===== config.mk =====
export PLATFORM = ihp-sg13g2
export DESIGN_NAME = camac_cycle_sequencer
export DESIGN_NICKNAME = d
export VERILOG_FILES = /design/src/rtl/camac_pkg.sv /design/src/rtl/camac_cycle_sequencer_timer.sv /design/src/rtl/camac_cycle_sequencer.sv
export SDC_FILE = /design/constraint.sdc
export NUM_CORES = 1
export LEC_CHECK = 0
export ABC_CLOCK_PERIOD_IN_PS = 2950
export BUFFER_PORTS_ARGS = -buffer_cell sg13g2_buf_4
export CORE_MARGIN = 22
export CORE_UTILIZATION = 59
export CTS_BUF_LIST = sg13g2_buf_4 sg13g2_buf_8
export DETAILED_ROUTE_END_ITERATION = 7
export MAX_ROUTING_LAYER = Metal4
export PLACE_DENSITY = 0.9
export SETUP_SLACK_MARGIN = 0.02
export SYNTH_ARGS = -nofsm -noshare
export SYNTH_HDL_FRONTEND = slang
export SYNTH_SLANG_ARGS = --single-unit

===== constraint.sdc =====
create_clock -name clk -period 2.95 [get_ports clk]
set_input_delay 0.1475 -clock clk [delete_from_list [all_inputs] [get_ports clk]]
set_output_delay 0.1475 -clock clk [all_outputs]
set_load 0.05 [all_outputs]

===== src/rtl/camac_pkg.sv =====
// Shared encodings and timing defaults for the CAMAC cycle sequencer.
// Optional retry-on-no-X build is selected by the CAMAC_XRETRY_EN macro.
package camac_pkg;

   typedef enum logic [1:0] {
      K_NAF = 2'd0,
      K_Z   = 2'd1,
      K_C   = 2'd2,
      K_INH = 2'd3
   } kind_e;

   typedef enum logic [2:0] {
      S_IDLE,
      S_SETUP,
      S_S1,
      S_GAP,
      S_S2,
      S_HOLD,
      S_DONE
   } state_e;

   localparam int T_SETUP_DEF = 10;
   localparam int T_S1_DEF    = 10;
   localparam int T_GAP_DEF   = 10;
   localparam int T_S2_DEF    = 10;
   localparam int T_HOLD_DEF  = 10;
   localparam int N_MAX_DEF   = 24;
   localparam int XRETRY_MAX  = 3;

   localparam logic [4:0] F_READ_LO  = 5'd0;
   localparam logic [4:0] F_READ_HI  = 5'd7;
   localparam logic [4:0] F_WRITE_LO = 5'd16;
   localparam logic [4:0] F_WRITE_HI = 5'd23;

   function automatic logic is_read(input logic [4:0] f);
      return (f >= F_READ_LO) && (f <= F_READ_HI);
   endfunction

   function automatic logic is_write(input logic [4:0] f);
      return (f >= F_WRITE_LO) && (f <= F_WRITE_HI);
   endfunction

   // Phase counter reload value: a phase of t clocks counts t-1 down to 0.
   function automatic logic [7:0] ld(input int t);
      return 8'(t - 1);
   endfunction

endpackage


===== src/rtl/camac_cycle_sequencer_timer.sv =====
// Phase duration counter: load, count down, flag terminal count.
// Shared by every timed phase of the sequencer.
module camac_phase_timer (
   input  logic       clk,
   input  logic       rst_n,
   input  logic       load,
   input  logic [7:0] load_val,
   output logic       tc
);

   logic [7:0] cnt;

   // Reload on phase entry, otherwise count down and stop at zero.
   always_ff @(posedge clk or negedge rst_n) begin
      if (!rst_n) begin
         cnt <= 8'd0;
      end else if (load) begin
         cnt <= load_val;
      end else if (cnt != 8'd0) begin
         cnt <= cnt - 8'd1;
      end
   end

   assign tc = (cnt == 8'd0);

endmodule


===== src/rtl/camac_cycle_sequencer.sv =====
// Runs one CAMAC dataway cycle (NAF, Z, C or inhibit change) per command.
// Optional macro CAMAC_XRETRY_EN repeats a NAF cycle that saw X=0.
module camac_cycle_sequencer
   import camac_pkg::*;
#(
   parameter int T_SETUP = T_SETUP_DEF,
   parameter int T_S1    = T_S1_DEF,
   parameter int T_GAP   = T_GAP_DEF,
   parameter int T_S2    = T_S2_DEF,
   parameter int T_HOLD  = T_HOLD_DEF,
   parameter int N_MAX   = N_MAX_DEF
) (
   input  logic        clk,
   input  logic        rst_n,
   input  logic        cmd_valid,
   output logic        cmd_ready,
   input  logic [1:0]  cmd_kind,
   input  logic [5:0]  cmd_n,
   input  logic [4:0]  cmd_f,
   input  logic [3:0]  cmd_a,
   input  logic [23:0] cmd_w,
   output logic        rsp_valid,
   output logic [23:0] rsp_r,
   output logic        rsp_x,
   output logic        rsp_q,
`ifdef CAMAC_XRETRY_EN
   output logic [1:0]  rsp_retries,
`endif
   output logic        rsp_err,
   output logic [5:0]  camac_n,
   output logic [4:0]  camac_f,
   output logic [3:0]  camac_a,
   output logic [23:0] camac_w,
   input  logic [23:0] camac_r,
   input  logic        camac_x,
   input  logic        camac_q,
   output logic        camac_b,
   output logic        camac_s1,
   output logic        camac_s2,
   output logic        camac_z,
   output logic        camac_c,
   output logic        camac_i
);

   localparam logic [5:0] N_MAX_V = 6'(N_MAX);

   state_e      state;
   kind_e       kind_q;
   kind_e       kind_in;
   logic        inh;
   logic [23:0] samp_r;
   logic        samp_x;
   logic        samp_q;
   logic        accept;
   logic        n_ok;
   logic        go_bus;
   logic        retry;
   logic        tm_load;
   logic [7:0]  tm_val;
   logic        tc;
`ifdef CAMAC_XRETRY_EN
   logic [1:0]  retry_cnt;
`endif

   assign kind_in = kind_e'(cmd_kind);
   assign accept  = cmd_valid & cmd_ready;
   assign n_ok    = (cmd_n != 6'd0) && (cmd_n <= N_MAX_V);
   assign go_bus  = ((kind_in == K_NAF) && n_ok) ||
                    (kind_in == K_Z) || (kind_in == K_C);

`ifdef CAMAC_XRETRY_EN
   assign retry = (kind_q == K_NAF) && !samp_x &&
                  (retry_cnt != 2'(XRETRY_MAX));
`else
   assign retry = 1'b0;
`endif

   camac_phase_timer u_timer (
      .clk      (clk),
      .rst_n    (rst_n),
      .load     (tm_load),
      .load_val (tm_val),
      .tc       (tc)
   );

   // Reload the phase timer with the length of the phase being entered.
   always_comb begin
      tm_load = 1'b0;
      tm_val  = 8'd0;
      unique case (state)
         S_IDLE:  if (accept && go_bus) begin
                     tm_load = 1'b1;
                     tm_val  = ld(T_SETUP);
                  end
         S_SETUP: if (tc) begin
                     tm_load = 1'b1;
                     tm_val  = ld(T_S1);
                  end
         S_S1:    if (tc) begin
                     tm_load = 1'b1;
                     tm_val  = ld(T_GAP);
                  end
         S_GAP:   if (tc) begin
                     tm_load = 1'b1;
                     tm_val  = ld(T_S2);
                  end
         S_S2:    if (tc) begin
                     tm_load = 1'b1;
                     tm_val  = ld(T_HOLD);
                  end
         S_HOLD:  if (tc && retry) begin
                     tm_load = 1'b1;
                     tm_val  = ld(T_SETUP);
                  end
         default: ;
      endcase
   end

   // Cycle FSM; every bus and response output is registered here.
   always_ff @(posedge clk or negedge rst_n) begin
      if (!rst_n) begin
         state     <= S_IDLE;
         kind_q    <= K_NAF;
         cmd_ready <= 1'b0;
         rsp_valid <= 1'b0;
         rsp_r     <= 24'd0;
         rsp_x     <= 1'b0;
         rsp_q     <= 1'b0;
         rsp_err   <= 1'b0;
         camac_n   <= 6'd0;
         camac_f   <= 5'd0;
         camac_a   <= 4'd0;
         camac_w   <= 24'd0;
         camac_b   <= 1'b0;
         camac_s1  <= 1'b0;
         camac_s2  <= 1'b0;
         camac_z   <= 1'b0;
         camac_c   <= 1'b0;
         camac_i   <= 1'b0;
         inh       <= 1'b0;
         samp_r    <= 24'd0;
         samp_x    <= 1'b0;
         samp_q    <= 1'b0;
`ifdef CAMAC_XRETRY_EN
         retry_cnt   <= 2'd0;
         rsp_retries <= 2'd0;
`endif
      end else begin
         rsp_valid <= 1'b0;
         unique case (state)
            S_IDLE: begin
               cmd_ready <= 1'b1;
               if (accept) begin
                  cmd_ready <= 1'b0;
                  kind_q    <= kind_in;
                  samp_r    <= 24'd0;
                  samp_x    <= 1'b0;
                  samp_q    <= 1'b0;
`ifdef CAMAC_XRETRY_EN
                  retry_cnt <= 2'd0;
`endif
                  if (go_bus) begin
                     state   <= S_SETUP;
                     camac_b <= 1'b1;
                     camac_z <= (kind_in == K_Z);
                     camac_c <= (kind_in == K_C);
                     if (kind_in == K_Z) camac_i <= 1'b1;
                     if (kind_in == K_NAF) begin
                        camac_n <= cmd_n;
                        camac_f <= cmd_f;
                        camac_a <= cmd_a;
                        camac_w <= is_write(cmd_f) ? cmd_w : 24'd0;
                     end
                  end else begin
                     state     <= S_DONE;
                     rsp_valid <= 1'b1;
                     rsp_r     <= 24'd0;
                     rsp_x     <= 1'b0;
                     rsp_q     <= 1'b0;
                     rsp_err   <= (kind_in == K_NAF);
`ifdef CAMAC_XRETRY_EN
                     rsp_retries <= 2'd0;
`endif
                     if (kind_in == K_INH) begin
                        inh     <= cmd_w[0];
                        camac_i <= cmd_w[0];
                     end
                  end
               end
            end
            S_SETUP: if (tc) begin
               state    <= S_S1;
               camac_s1 <= (kind_q == K_NAF);
            end
            S_S1: if (tc) begin
               state    <= S_GAP;
               camac_s1 <= 1'b0;
               if (kind_q == K_NAF) begin
                  samp_x <= camac_x;
                  samp_q <= camac_q;
                  samp_r <= is_read(camac_f) ? camac_r : 24'd0;
               end
            end
            S_GAP: if (tc) begin
               state    <= S_S2;
               camac_s2 <= 1'b1;
            end
            S_S2: if (tc) begin
               state    <= S_HOLD;
               camac_s2 <= 1'b0;
            end
            S_HOLD: if (tc) begin
               if (retry) begin
                  state <= S_SETUP;
`ifdef CAMAC_XRETRY_EN
                  retry_cnt <= retry_cnt + 2'd1;
`endif
               end else begin
                  state     <= S_DONE;
                  camac_n   <= 6'd0;
                  camac_f   <= 5'd0;
                  camac_a   <= 4'd0;
                  camac_w   <= 24'd0;
                  camac_b   <= 1'b0;
                  camac_z   <= 1'b0;
                  camac_c   <= 1'b0;
                  camac_i   <= inh;
                  rsp_valid <= 1'b1;
                  rsp_r     <= samp_r;
                  rsp_x     <= samp_x;
                  rsp_q     <= samp_q;
                  rsp_err   <= 1'b0;
`ifdef CAMAC_XRETRY_EN
                  rsp_retries <= retry_cnt;
`endif
               end
            end
            S_DONE: begin
               state     <= S_IDLE;
               cmd_ready <= 1'b1;
            end
            default: state <= S_IDLE;
         endcase
      end
   end

endmodule


==> impl_metrics.csv, run 1 <==
group,metric,value,unit
outcome,status,"finished, violations left",
outcome,violations,"fanout limit",
synthesis,syn_inst,464,
drt,residual_drc,0,
floorplanning,y_dimension_of_the_die,169.4,um
floorplanning,design.portCount,144,
floorplanning,dieWidth,169.4,um
worst_setup_path,regToRegEndpoint,"camac_w[4]$_DFFE_PN0P_",
sta,setup_viol,0,
floorplanning,std_cell_rows,33,
drt,routed_wire_length_per_instance,32.57,um
floorplanning,floorplan_core_area,15630,um^2
finish,insertedDiodeCount,0,
worst_setup_path,worst_setup_path_start_kind,"input port",
worst_setup_path,worst_setup_path_endpoint,"camac_w[4]$_DFFE_PN0P_",
global_routing,grtUsagemetal4,0.6828,%
place,hpwl,15.00,mm
clock_tree,cts.root.buffer_cell,"buf_4",
min_path,hold_class,"input port to flip-flop",
sta,report.final.slew_viol_count,0,
worst_setup_path,register_to_register_setup_slack,970,ps
clock_tree,cts_htree_levels,5,
finish,final_util,85.78,%
global_routing,grt_util_metal2,31.30,%
global_routing,gr-max-usage-layer,"Metal2",
synthesis,syn_area_per_cell,20.01,um^2
sta,number_of_max_fanout_violations_in_the_final_report,1,
finish,drive_above_1_share,26.23,%
synthesis,ys_ff_latch,114,
drt,drc_marker_count_from_the_first_detailed_route_iteration,359,
worst_setup_path,required,3250,ps
sta,final.setup_skew,18.23,ps
synthesis,synth.cells.most_frequent,"114 x dfrbpq_1, 68 x and2_1, 59 x nand2_1",
clock_tree,numCtsBuffers,49,
synthesis,synth.top_cells.by_area,"dfrbpq_1 60%, mux2_1 9.2%, and2_1 6.6%",
floorplanning,n_tap_cell,0,
finish,layout-area-overhead-vs-synth,44.41,%
sta,setup_total_negative_slack,0,ps
sta,timing_hold_violations_final,0,
floorplanning,die-area,28710,um^2
global_routing,largest_net_degree_at_the_start_of_global_routing,17,
drt,routed_via_density,6.174,
global_routing,grt_first_pass_wirelength,37.24,mm
synthesis,synthDominantAreaCellType,"dfrbpq_1",
clock_tree,numClockSinks,114,
synthesis,synthesis.area,9282,um^2
clock_tree,clk-insertion-delay-late,430,ps
worst_setup_path,crit_type,"input port to flip-flop",
sta,final_min_period_over_clock_period,68.16,%
clock_tree,cts_hold_buf,66,
clock_tree,tritoncts,"done",
place,gp_routability_congestion,0.7431,
finish,design.final.nets,813,
clock_tree,cts_setup_buffers,0,
drt,drt_first_pass_iters,5,
global_routing,grt_antenna_before_repair,0,
floorplanning,initial_core_utilization,59.40,%
sta,period_minus_slack,2011,ps
clock_tree,post_cts.resized_instances,0,
synthesis,yosys.cell_types.count,30,
global_routing,groute.usage.overall,16.23,%
worst_setup_path,startpoint,"cmd_n[2]",
global_routing,groute.layer.metal3.usage,16.60,%
clock_tree,cts.clk_slew.worst_paths,40,ps
worst_setup_path,cp_data_arrival_time,2310,ps
global_routing,globalRoute.totalOverflow,0,
drt,detail-route-antenna-nets,0,
synthesis,synthesis.yosys.warnings,1,
worst_setup_path,reg2regPathDepth,8,
sta,grt_setup_unrepaired,"no",
pwr,irDropWorstVdd,3.644,mV
clock_tree,clock_path_buffers,3,
synthesis,synthesis.nets,534,
pwr,power-per-cell-area,266.0,nW/um^2
synthesis,dominant_synthesized_flop_cell,"dfrbpq_1",
place,io_buffer_count,143,
synthesis,synth_top_cell_area_share,60.16,%
global_routing,grt_pass1_vias,4802,
drt,route.final.wire_length,24.59,mm
run,maxCapViolCount,0,
drt,route.vias.total,4661,
worst_setup_path,rr_startpoint,"state[2]$_DFFE_PN0P_",
synthesis,synth_seq_area_share,60.16,%
pwr,p_leak,296.0,nW
worst_setup_path,path_max_fanout,8,
sta,timing_worst_slew_pin_value,437.0,ps
worst_setup_path,critical_path.endpoint_type,"flip-flop",
sta,max-slew-margin-rel,82.57,%
synthesis,post-synth-top-count-cell,"dfrbpq_1",
sta,clock.fmax,497.3,MHz
-- cell type report --
cell class / instances / area, um^2
Clock buffer: 49 / 856.4
Timing Repair Buffer: 260 / 3524
Inverter: 4 / 21.77
Multi-Input combinational cell: 314 / 3342
Fill cell: 417 / 2223
Sequential cell: 114 / 5585
Clock inverter: 14 / 76.20
-- stage by stage --
| stage | setup slack, ps | cell area (um^2) | power [W] | hold WS, ps | instances |
|---|---|---|---|---|---|
| floorplan | 1638 | 9282 | 0.002126 | 244.5 | 464 |
| global placement | 1180 | 11390 | 0.002200 | 270.4 | 626 |
| detailed placement | 1124 | 11390 | 0.002202 | 275.2 | 626 |
| CTS | 1102 | 13400 | 0.003535 | 4.198 | 755 |
| global route | 843.7 | 13400 | 0.003658 | 10.52 | 755 |
| finish | 939.1 | 13400 | 0.003565 | 42.73 | 755 |
-- logic make-up after synthesis --
group / count (synthesis) / share of synthesized area (%)
AO/OA/AOI/OAI: 81 / 9.050
XOR/XNOR: 1 / 0.1564
buffers and inverters: 36 / 3.831
flip-flops: 114 / 60.16
multiplexers: 47 / 9.187
AND/OR/NAND/NOR: 185 / 17.61
-- state kept, by name, summed over array words and instances (netlist names), 2 cells and up --
register and cells:
rsp_r 24, samp_r 24, camac_f 5, kind_q 2, camac_w 24, camac_n 6
camac_a 4, u_timer.cnt 8, state 3
-- where the power goes --
part / total [W] / internal (W) / switching (W)
logic: 0.000169 / 0.000105 / 0.0000639
registers: 0.00208 / 0.00208 / 0
clock network: 0.00132 / 0.000818 / 0.000501
total: 0.00357 / 0.00300 / 0.000565
-- cell usage in the layout (no fill, tap or decap) --
cell / netlist / final
nor3_1: 7 / 7
nor2_1: 13 / 13
nor3_2: 2 / 2
nor4_2: 1 / 1
dlygate4sd3_1: 0 / 66
or2_1: 4 / 4
a21oi_1: 12 / 12
and2_1: 68 / 68
nor2b_1: 8 / 8
inv_1: 4 / 18
or4_1: 4 / 4
o21ai_1: 40 / 40
xnor2_1: 1 / 1
nand2b_1: 5 / 5
a22oi_1: 1 / 1
mux2_1: 47 / 47
and4_1: 2 / 2
dfrbpq_1: 114 / 114
buf_8: 2 / 16
nand3b_1: 1 / 1
a21oi_2: 1 / 1
nand3_1: 2 / 2
a21o_1: 27 / 27
nand4_1: 1 / 1
or3_1: 4 / 4
buf_1: 7 / 51
nor4_1: 2 / 2
nand2_1: 59 / 59
buf_4: 5 / 176
nor2_2: 2 / 2
-- routing by layer --
metal | routed length (um) | share of wire [%] | vias to the layer above
Metal5 | 0 | 0 | -
Metal4 | 1365 | 5.6 | 0
Metal3 | 10240 | 42 | 170
Metal2 | 12980 | 53 | 2270
Metal1 | - | - | 2221
-- how the worst min path moves through the flow --
stage / start / end / slack, ps / cells after the start
3_3_place_gp: camac_n[5]$_DFFE_PN0P_ / camac_n[5]$_DFFE_PN0P_ / 270 / 1
2_1_floorplan: rst_n / camac_a[0]$_DFFE_PN0P_ / 240 / 0
4_1_cts: cmd_f[4] / camac_f[4]$_DFFE_PN0P_ / 4 / 3
6_report: cmd_f[4] / camac_f[4]$_DFFE_PN0P_ / 40 / 3
3_5_place_dp: camac_n[5]$_DFFE_PN0P_ / camac_n[5]$_DFFE_PN0P_ / 280 / 1
5_1_grt: cmd_f[4] / camac_f[4]$_DFFE_PN0P_ / 10 / 3
-- critical path, cell delays in order --
cell and delay (ps):
dlygate4sd3_1 380, buf_4 90, or3_1 200, nand4_1 110
nand3_1 290, a21oi_2 350, buf_1 270, buf_1 260
mux2_1 220
Power figures use the tool's default switching activity.
==> inputs of run 2 (changes only) <==
--- a/config.mk
+++ b/config.mk
@@ -5,14 +5,14 @@
 export SDC_FILE = /design/constraint.sdc
 export NUM_CORES = 1
 export LEC_CHECK = 0
-export ABC_CLOCK_PERIOD_IN_PS = 2950
+export ABC_CLOCK_PERIOD_IN_PS = 2000
 export BUFFER_PORTS_ARGS = -buffer_cell sg13g2_buf_4
 export CORE_MARGIN = 22
-export CORE_UTILIZATION = 59
+export CORE_UTILIZATION = 54
 export CTS_BUF_LIST = sg13g2_buf_4 sg13g2_buf_8
 export DETAILED_ROUTE_END_ITERATION = 7
 export MAX_ROUTING_LAYER = Metal4
-export PLACE_DENSITY = 0.9
+export PLACE_DENSITY = 0.83
 export SETUP_SLACK_MARGIN = 0.02
 export SYNTH_ARGS = -nofsm -noshare
 export SYNTH_HDL_FRONTEND = slang
==> constraint.sdc (replaced) <==
create_clock -name clk -period 2 [get_ports clk]
set_input_delay 0.1 -clock clk [delete_from_list [all_inputs] [get_ports clk]]
set_output_delay 0.1 -clock clk [all_outputs]
set_load 0.05 [all_outputs]
==> impl_metrics.csv, run 2 (synthesis gave the netlist of run 1 again) <==
group,metric,value,unit
outcome,status,"finished, violations left",
outcome,violations,"fanout limit",
clock_tree,cts_setup_buffers,0,
finish,final_util,80.34,%
worst_setup_path,worst_setup_path_endpoint,"camac_w[12]$_DFFE_PN0P_",
global_routing,grt_first_pass_wirelength,36.96,mm
finish,largestRegisters,"camac_w (24), rsp_r (24), samp_r (24)",
global_routing,largest_net_degree_at_the_start_of_global_routing,17,
worst_setup_path,critical_path.endpoint_type,"flip-flop",
min_path,worstHoldPathCells,4,
global_routing,grt_antenna_before_repair,0,
worst_setup_path,cp_data_arrival_time,2090,ps
finish,final_cell_mix,"176 x buf_4, 114 x dfrbpq_1, 68 x and2_1, 68 x dlygate4sd3_1, 59 x nand2_1",
worst_setup_path,rr_startpoint,"state[1]$_DFFE_PN0P_",
global_routing,grt_pass1_vias,4818,
sta,period_minus_slack,1785,ps
clock_tree,clock_path_buffers,3,
drt,drt_first_pass_iters,4,
finish,combined_area_of_the_multi_input_logic_cells,3342,um^2
worst_setup_path,path_max_fanout,8,
pwr,p_int,0.004429,W
sta,max-slew-margin-rel,80.27,%
clock_tree,numCtsBuffers,49,
finish,drive_above_1_share,27.07,%
worst_setup_path,required,2300,ps
worst_setup_path,reg2regPathDepth,8,
sta,final.setup_skew,11.36,ps
sta,final_min_period_over_clock_period,89.23,%
run,maxCapViolCount,0,
sta,setup_total_negative_slack,0,ps
floorplanning,dieWidth,175.1,um
floorplanning,y_dimension_of_the_die,175.1,um
drt,detail-route-antenna-nets,0,
clock_tree,tritoncts,"done",
sta,number_of_max_fanout_violations_in_the_final_report,1,
finish,regArea,5585,um^2
pwr,power-per-cell-area,391.1,nW/um^2
global_routing,globalRoute.totalOverflow,0,
global_routing,groute.usage.overall,15.10,%
finish,insertedDiodeCount,0,
drt,route.final.wire_length,24.50,mm
worst_setup_path,crit_type,"flip-flop to flip-flop",
sta,timing_worst_slew_pin_value,494.6,ps
drt,routed_via_density,6.038,
sta,timing_hold_violations_final,0,
finish,design.final.nets,819,
clock_tree,cts_htree_levels,5,
pwr,p_leak,352.9,nW
floorplanning,n_tap_cell,0,
worst_setup_path,startpoint,"state[1]$_DFFE_PN0P_",
min_path,hold_class,"input port to flip-flop",
drt,route.vias.total,4595,
pwr,clock_power_share,37.1,%
finish,most_frequent_standard_cell_in_the_layout_excluding_fill_and_tap_cells,"buf_4",
worst_setup_path,regToRegEndpoint,"camac_w[12]$_DFFE_PN0P_",
clock_tree,cts.root.buffer_cell,"buf_4",
clock_tree,numClockSinks,114,
drt,routed_wire_length_per_instance,32.19,um
sta,clock.fmax,560.3,MHz
drt,residual_drc,0,
sta,grt_setup_unrepaired,"no",
floorplanning,die-area,30660,um^2
floorplanning,floorplan_core_area,16780,um^2
floorplanning,initial_core_utilization,55.32,%
drt,drc_marker_count_from_the_first_detailed_route_iteration,286,
clock_tree,cts.clk_slew.worst_paths,40,ps
worst_setup_path,register_to_register_setup_slack,220,ps
pwr,net_load_switching_power,0.0008436,W
sta,report.final.slew_viol_count,0,
place,hpwl,15.34,mm
pwr,irDropWorstVdd,12.42,mV
sta,setup_viol,0,
pwr,power.sequential.fraction,58.1,%
place,io_buffer_count,143,
finish,layout-area-overhead-vs-synth,45.23,%
place,gp_routability_congestion,0.7484,
pwr,logic_pwr_share,4.8,%
clock_tree,clk-insertion-delay-late,430,ps
floorplanning,design.portCount,144,
pwr,sw_frac_of_total,16.00,%
worst_setup_path,worst_setup_path_start_kind,"flip-flop",
finish,nFillCells,561,
floorplanning,std_cell_rows,34,
## run 2: area by class of cell
type | count | share of cell area (%)
flip-flops and latches | 114 | 41.43
repair buffers | 266 | 26.70
multi-input cells | 314 | 24.79
clock buffers | 49 | 6.353
clock inverters | 14 | 0.5653
inverters | 4 | 0.1615
## run 2: how the worst min path moves through the flow
stage | from | endpoint | slack (ps)
final | cmd_n[5] | u_timer.cnt[5]$_DFFE_PN0P_ | 140
after global routing | cmd_n[5] | u_timer.cnt[5]$_DFFE_PN0P_ | 140
after CTS | cmd_n[5] | u_timer.cnt[5]$_DFFE_PN0P_ | 120
after detailed placement | camac_n[5]$_DFFE_PN0P_ | camac_n[5]$_DFFE_PN0P_ | 270
after global placement | camac_n[5]$_DFFE_PN0P_ | camac_n[5]$_DFFE_PN0P_ | 270
after floorplan | rst_n | camac_a[0]$_DFFE_PN0P_ | 200
## run 2: repair_timing
item,CTS,global route
resized for setup,0,0
hold endpoints to repair,71,0
endpoints found under the setup margin,0,0
hold buffers,68,0
## run 2: worst max-delay path, cell delays in order, from the launching register on
cell	delay [ps]
dfrbpq_1	230
buf_2	130
nand3b_1	200
nor3_2	210
o21ai_1	110
a21oi_2	150
buf_2	180
buf_1	240
mux2_1	220
## run 2: per-layer routing
layer	GRT usage, %	routed length, um
Metal2	28.58	12840
Metal3	16.14	10580
Metal4	0.2518	1083
Metal5	-	0
## run 2: power groups by stage
stage               clock, W  sequential (W)  combinational [W]
floorplan                  0         0.00310          0.0000350
global placement           0         0.00310           0.000148
detailed placement         0         0.00310           0.000153
CTS                  0.00193         0.00307           0.000239
global route         0.00207         0.00306           0.000266
finish               0.00196         0.00306           0.000252
## run 2: stage by stage
| stage | hold slack (ps) | area, um^2 | total power [W] | setup slack, ps | cells |
|---|---|---|---|---|---|
| detailed placement | 271.2 | 11440 | 0.003251 | 291.2 | 630 |
| global route | 135.9 | 13480 | 0.005402 | 80.30 | 761 |
| floorplan | 197.0 | 9282 | 0.003135 | 687.6 | 464 |
| CTS | 123.9 | 13480 | 0.005238 | 283.9 | 761 |
| global placement | 270.5 | 11440 | 0.003246 | 366.0 | 630 |
| finish | 141.6 | 13480 | 0.005273 | 215.4 | 761 |
==> inputs of run 3 (changes only) <==
--- a/config.mk
+++ b/config.mk
@@ -5,15 +5,17 @@
 export SDC_FILE = /design/constraint.sdc
 export NUM_CORES = 1
 export LEC_CHECK = 0
-export ABC_CLOCK_PERIOD_IN_PS = 2000
 export BUFFER_PORTS_ARGS = -buffer_cell sg13g2_buf_4
+export CELL_PAD_IN_SITES_DETAIL_PLACEMENT = 2
+export CELL_PAD_IN_SITES_GLOBAL_PLACEMENT = 2
 export CORE_MARGIN = 22
-export CORE_UTILIZATION = 54
+export CORE_UTILIZATION = 37
 export CTS_BUF_LIST = sg13g2_buf_4 sg13g2_buf_8
 export DETAILED_ROUTE_END_ITERATION = 7
 export MAX_ROUTING_LAYER = Metal4
-export PLACE_DENSITY = 0.83
+export PLACE_DENSITY_LB_ADDON = 0.1
 export SETUP_SLACK_MARGIN = 0.02
+export SLEW_MARGIN = 20
 export SYNTH_ARGS = -nofsm -noshare
 export SYNTH_HDL_FRONTEND = slang
 export SYNTH_SLANG_ARGS = --single-unit
==> impl_metrics.csv, run 3 (synthesis gave the netlist of run 1 again) <==
group,metric,value,unit
outcome,status,"finished, violations left",
outcome,violations,"fanout limit",
clock_tree,clk-insertion-delay-late,300,ps
floorplanning,std_cell_rows,41,
worst_setup_path,register_to_register_setup_slack,330,ps
finish,design.final.nets,782,
worst_setup_path,worst_setup_path_endpoint,"rsp_q$_DFFE_PN0P_",
pwr,power.sequential.fraction,52.0,%
global_routing,groute.usage.overall,10.69,%
min_path,hold_class,"input port to flip-flop",
clock_tree,cts.clk_slew.worst_paths,20,ps
pwr,p_leak,810.4,nW
drt,routed_via_density,5.670,
run,maxCapViolCount,0,
worst_setup_path,rr_startpoint,"state[2]$_DFFE_PN0P_",
sta,clock.fmax,599.0,MHz
global_routing,globalRoute.totalOverflow,0,
worst_setup_path,reg2regPathDepth,8,
floorplanning,initial_core_utilization,37.93,%
sta,setup_viol,0,
clock_tree,tritoncts,"done",
pwr,net_load_switching_power,0.0009141,W
finish,post-route-cell-area,13180,um^2
pwr,clock_power_share,44.8,%
floorplanning,floorplan_core_area,24470,um^2
sta,setup_total_negative_slack,0,ps
drt,route.final.wire_length,23.25,mm
finish,largestRegisters,"camac_w (24), rsp_r (24), samp_r (24)",
worst_setup_path,critPathBufInv,4,
worst_setup_path,path_max_fanout,8,
drt,detail-route-antenna-nets,0,
worst_setup_path,crit_cells,8,
floorplanning,n_tap_cell,0,
pwr,sw_frac_of_total,15.46,%
pwr,power,0.005913,W
clock_tree,clock_path_buffers,3,
drt,route.vias.total,4105,
floorplanning,y_dimension_of_the_die,202.4,um
drt,drc_marker_count_from_the_first_detailed_route_iteration,131,
global_routing,grt_pass1_vias,4719,
drt,drt_first_pass_iters,4,
finish,insertedDiodeCount,0,
finish,layout-area-overhead-vs-synth,41.95,%
sta,number_of_max_fanout_violations_in_the_final_report,1,
clock_tree,numCtsBuffers,49,
global_routing,grt_antenna_before_repair,0,
worst_setup_path,cp_data_arrival_time,1850,ps
finish,most_frequent_standard_cell_in_the_layout_excluding_fill_and_tap_cells,"buf_4",
floorplanning,die-area,40960,um^2
drt,routed_wire_length_per_instance,32.11,um
sta,fin_ws,330.6,ps
sta,grt_setup_unrepaired,"no",
pwr,p_int,0.004998,W
worst_setup_path,regToRegEndpoint,"rsp_q$_DFFE_PN0P_",
sta,timing_worst_slew_pin_value,430.4,ps
worst_setup_path,required,2180,ps
clock_tree,cts_htree_levels,5,
global_routing,grt_first_pass_wirelength,35.81,mm
sta,timing_hold_violations_final,0,
sta,final.setup_skew,7.239,ps
clock_tree,numClockSinks,114,
sta,max-slew-margin-rel,82.83,%
clock_tree,cts_hold_buf,28,
pwr,logic_pwr_share,3.2,%
finish,final_cell_mix,"143 x buf_4, 114 x dfrbpq_1, 68 x and2_1",
drt,residual_drc,0,
global_routing,largest_net_degree_at_the_start_of_global_routing,17,
clock_tree,cts_setup_buffers,0,
sta,period_minus_slack,1669,ps
worst_setup_path,crit_type,"flip-flop to flip-flop",
worst_setup_path,critPathMaxStageDelay,250,ps
clock_tree,cts.root.buffer_cell,"buf_8",
floorplanning,design.portCount,144,
place,place_worst_setup_slack,355.2,ps
place,hpwl,17.73,mm
floorplanning,dieWidth,202.4,um
place,place_area,11490,um^2
sta,worst_hold_slack,19.68,ps
sta,final_min_period_over_clock_period,83.47,%
place,io_buffer_count,143,
clock_tree,post_cts.resized_instances,0,
sta,report.final.slew_viol_count,0,
worst_setup_path,cpMaxStageDelayCell,"dfrbpq_1",
worst_setup_path,critical_path.most_common_cell,"buf_1",
worst_setup_path,worst_setup_path_start_kind,"flip-flop",
worst_setup_path,startpoint,"state[2]$_DFFE_PN0P_",
worst_setup_path,critical_path.top_delay_family,"buffers and inverters",
pwr,power-per-cell-area,448.7,nW/um^2
worst_setup_path,critical_path.endpoint_type,"flip-flop",
finish,drive_above_1_share,28.31,%
pwr,irDropWorstVdd,12.09,mV
place,gp_routability_congestion,0.6990,
worst_setup_path,timing.critical_path.cells,"buf_2 > nand3b_1 > nor3_2 > buf_1 > buf_1 > buf_1 > and2_1 > a21o_1",
[run 3: changes by cell type in the layout (fill, tap and decap cells not counted)]
cell / before / now
buf_4: 176 / 143
dlygate4sd3_1: 68 / 28
buf_2: 8 / 5
buf_1: 47 / 51
buf_8: 16 / 51
[run 3: worst min-delay path by stage]
stage	startpoint	to	slack, ps	cells past startpoint
after floorplan	rst_n	camac_a[0]$_DFFE_PN0P_	200	0
after global placement	samp_r[7]$_DFFE_PN0P_	samp_r[7]$_DFFE_PN0P_	270	2
after detailed placement	samp_r[7]$_DFFE_PN0P_	samp_r[7]$_DFFE_PN0P_	270	2
after CTS	cmd_kind[1]	kind_q[1]$_DFFE_PN0P_	8	2
after global routing	cmd_kind[1]	kind_q[1]$_DFFE_PN0P_	0.7	2
final	cmd_kind[1]	kind_q[1]$_DFFE_PN0P_	20	2
[run 3: cell type report]
| type | instances | area, um^2 |
|---|---|---|
| clock inverter | 14 | 76.20 |
| inverter | 4 | 21.77 |
| clock buffer | 49 | 1156 |
| timing repair buffer | 229 | 2996 |
| sequential | 114 | 5585 |
| fill | 1419 | 11300 |
| multi-input combinational | 314 | 3342 |
[run 3: power by group through the flow]
stage	clock network (W)	registers, W	logic, W
global route	0.00279	0.00307	0.000206
global placement	0	0.00310	0.000152
detailed placement	0	0.00310	0.000155
CTS	0.00267	0.00307	0.000191
finish	0.00265	0.00307	0.000190
floorplan	0	0.00310	0.0000350
[run 3: through the flow]
step | std cells | util (%)
floorplan | 464 | -
global placement | 633 | 46.93
detailed placement | 633 | 46.93
CTS | 724 | 53.84
global route | 724 | 53.84
finish | 724 | 53.84
[run 3: metal layers]
layer	GRT usage [%]	vias to the layer above	wire length, um
Metal4	0	0	117
Metal5	-	-	0
Metal2	20.47	1915	13550
Metal3	11.39	20	9583
Metal1	-	2170	-
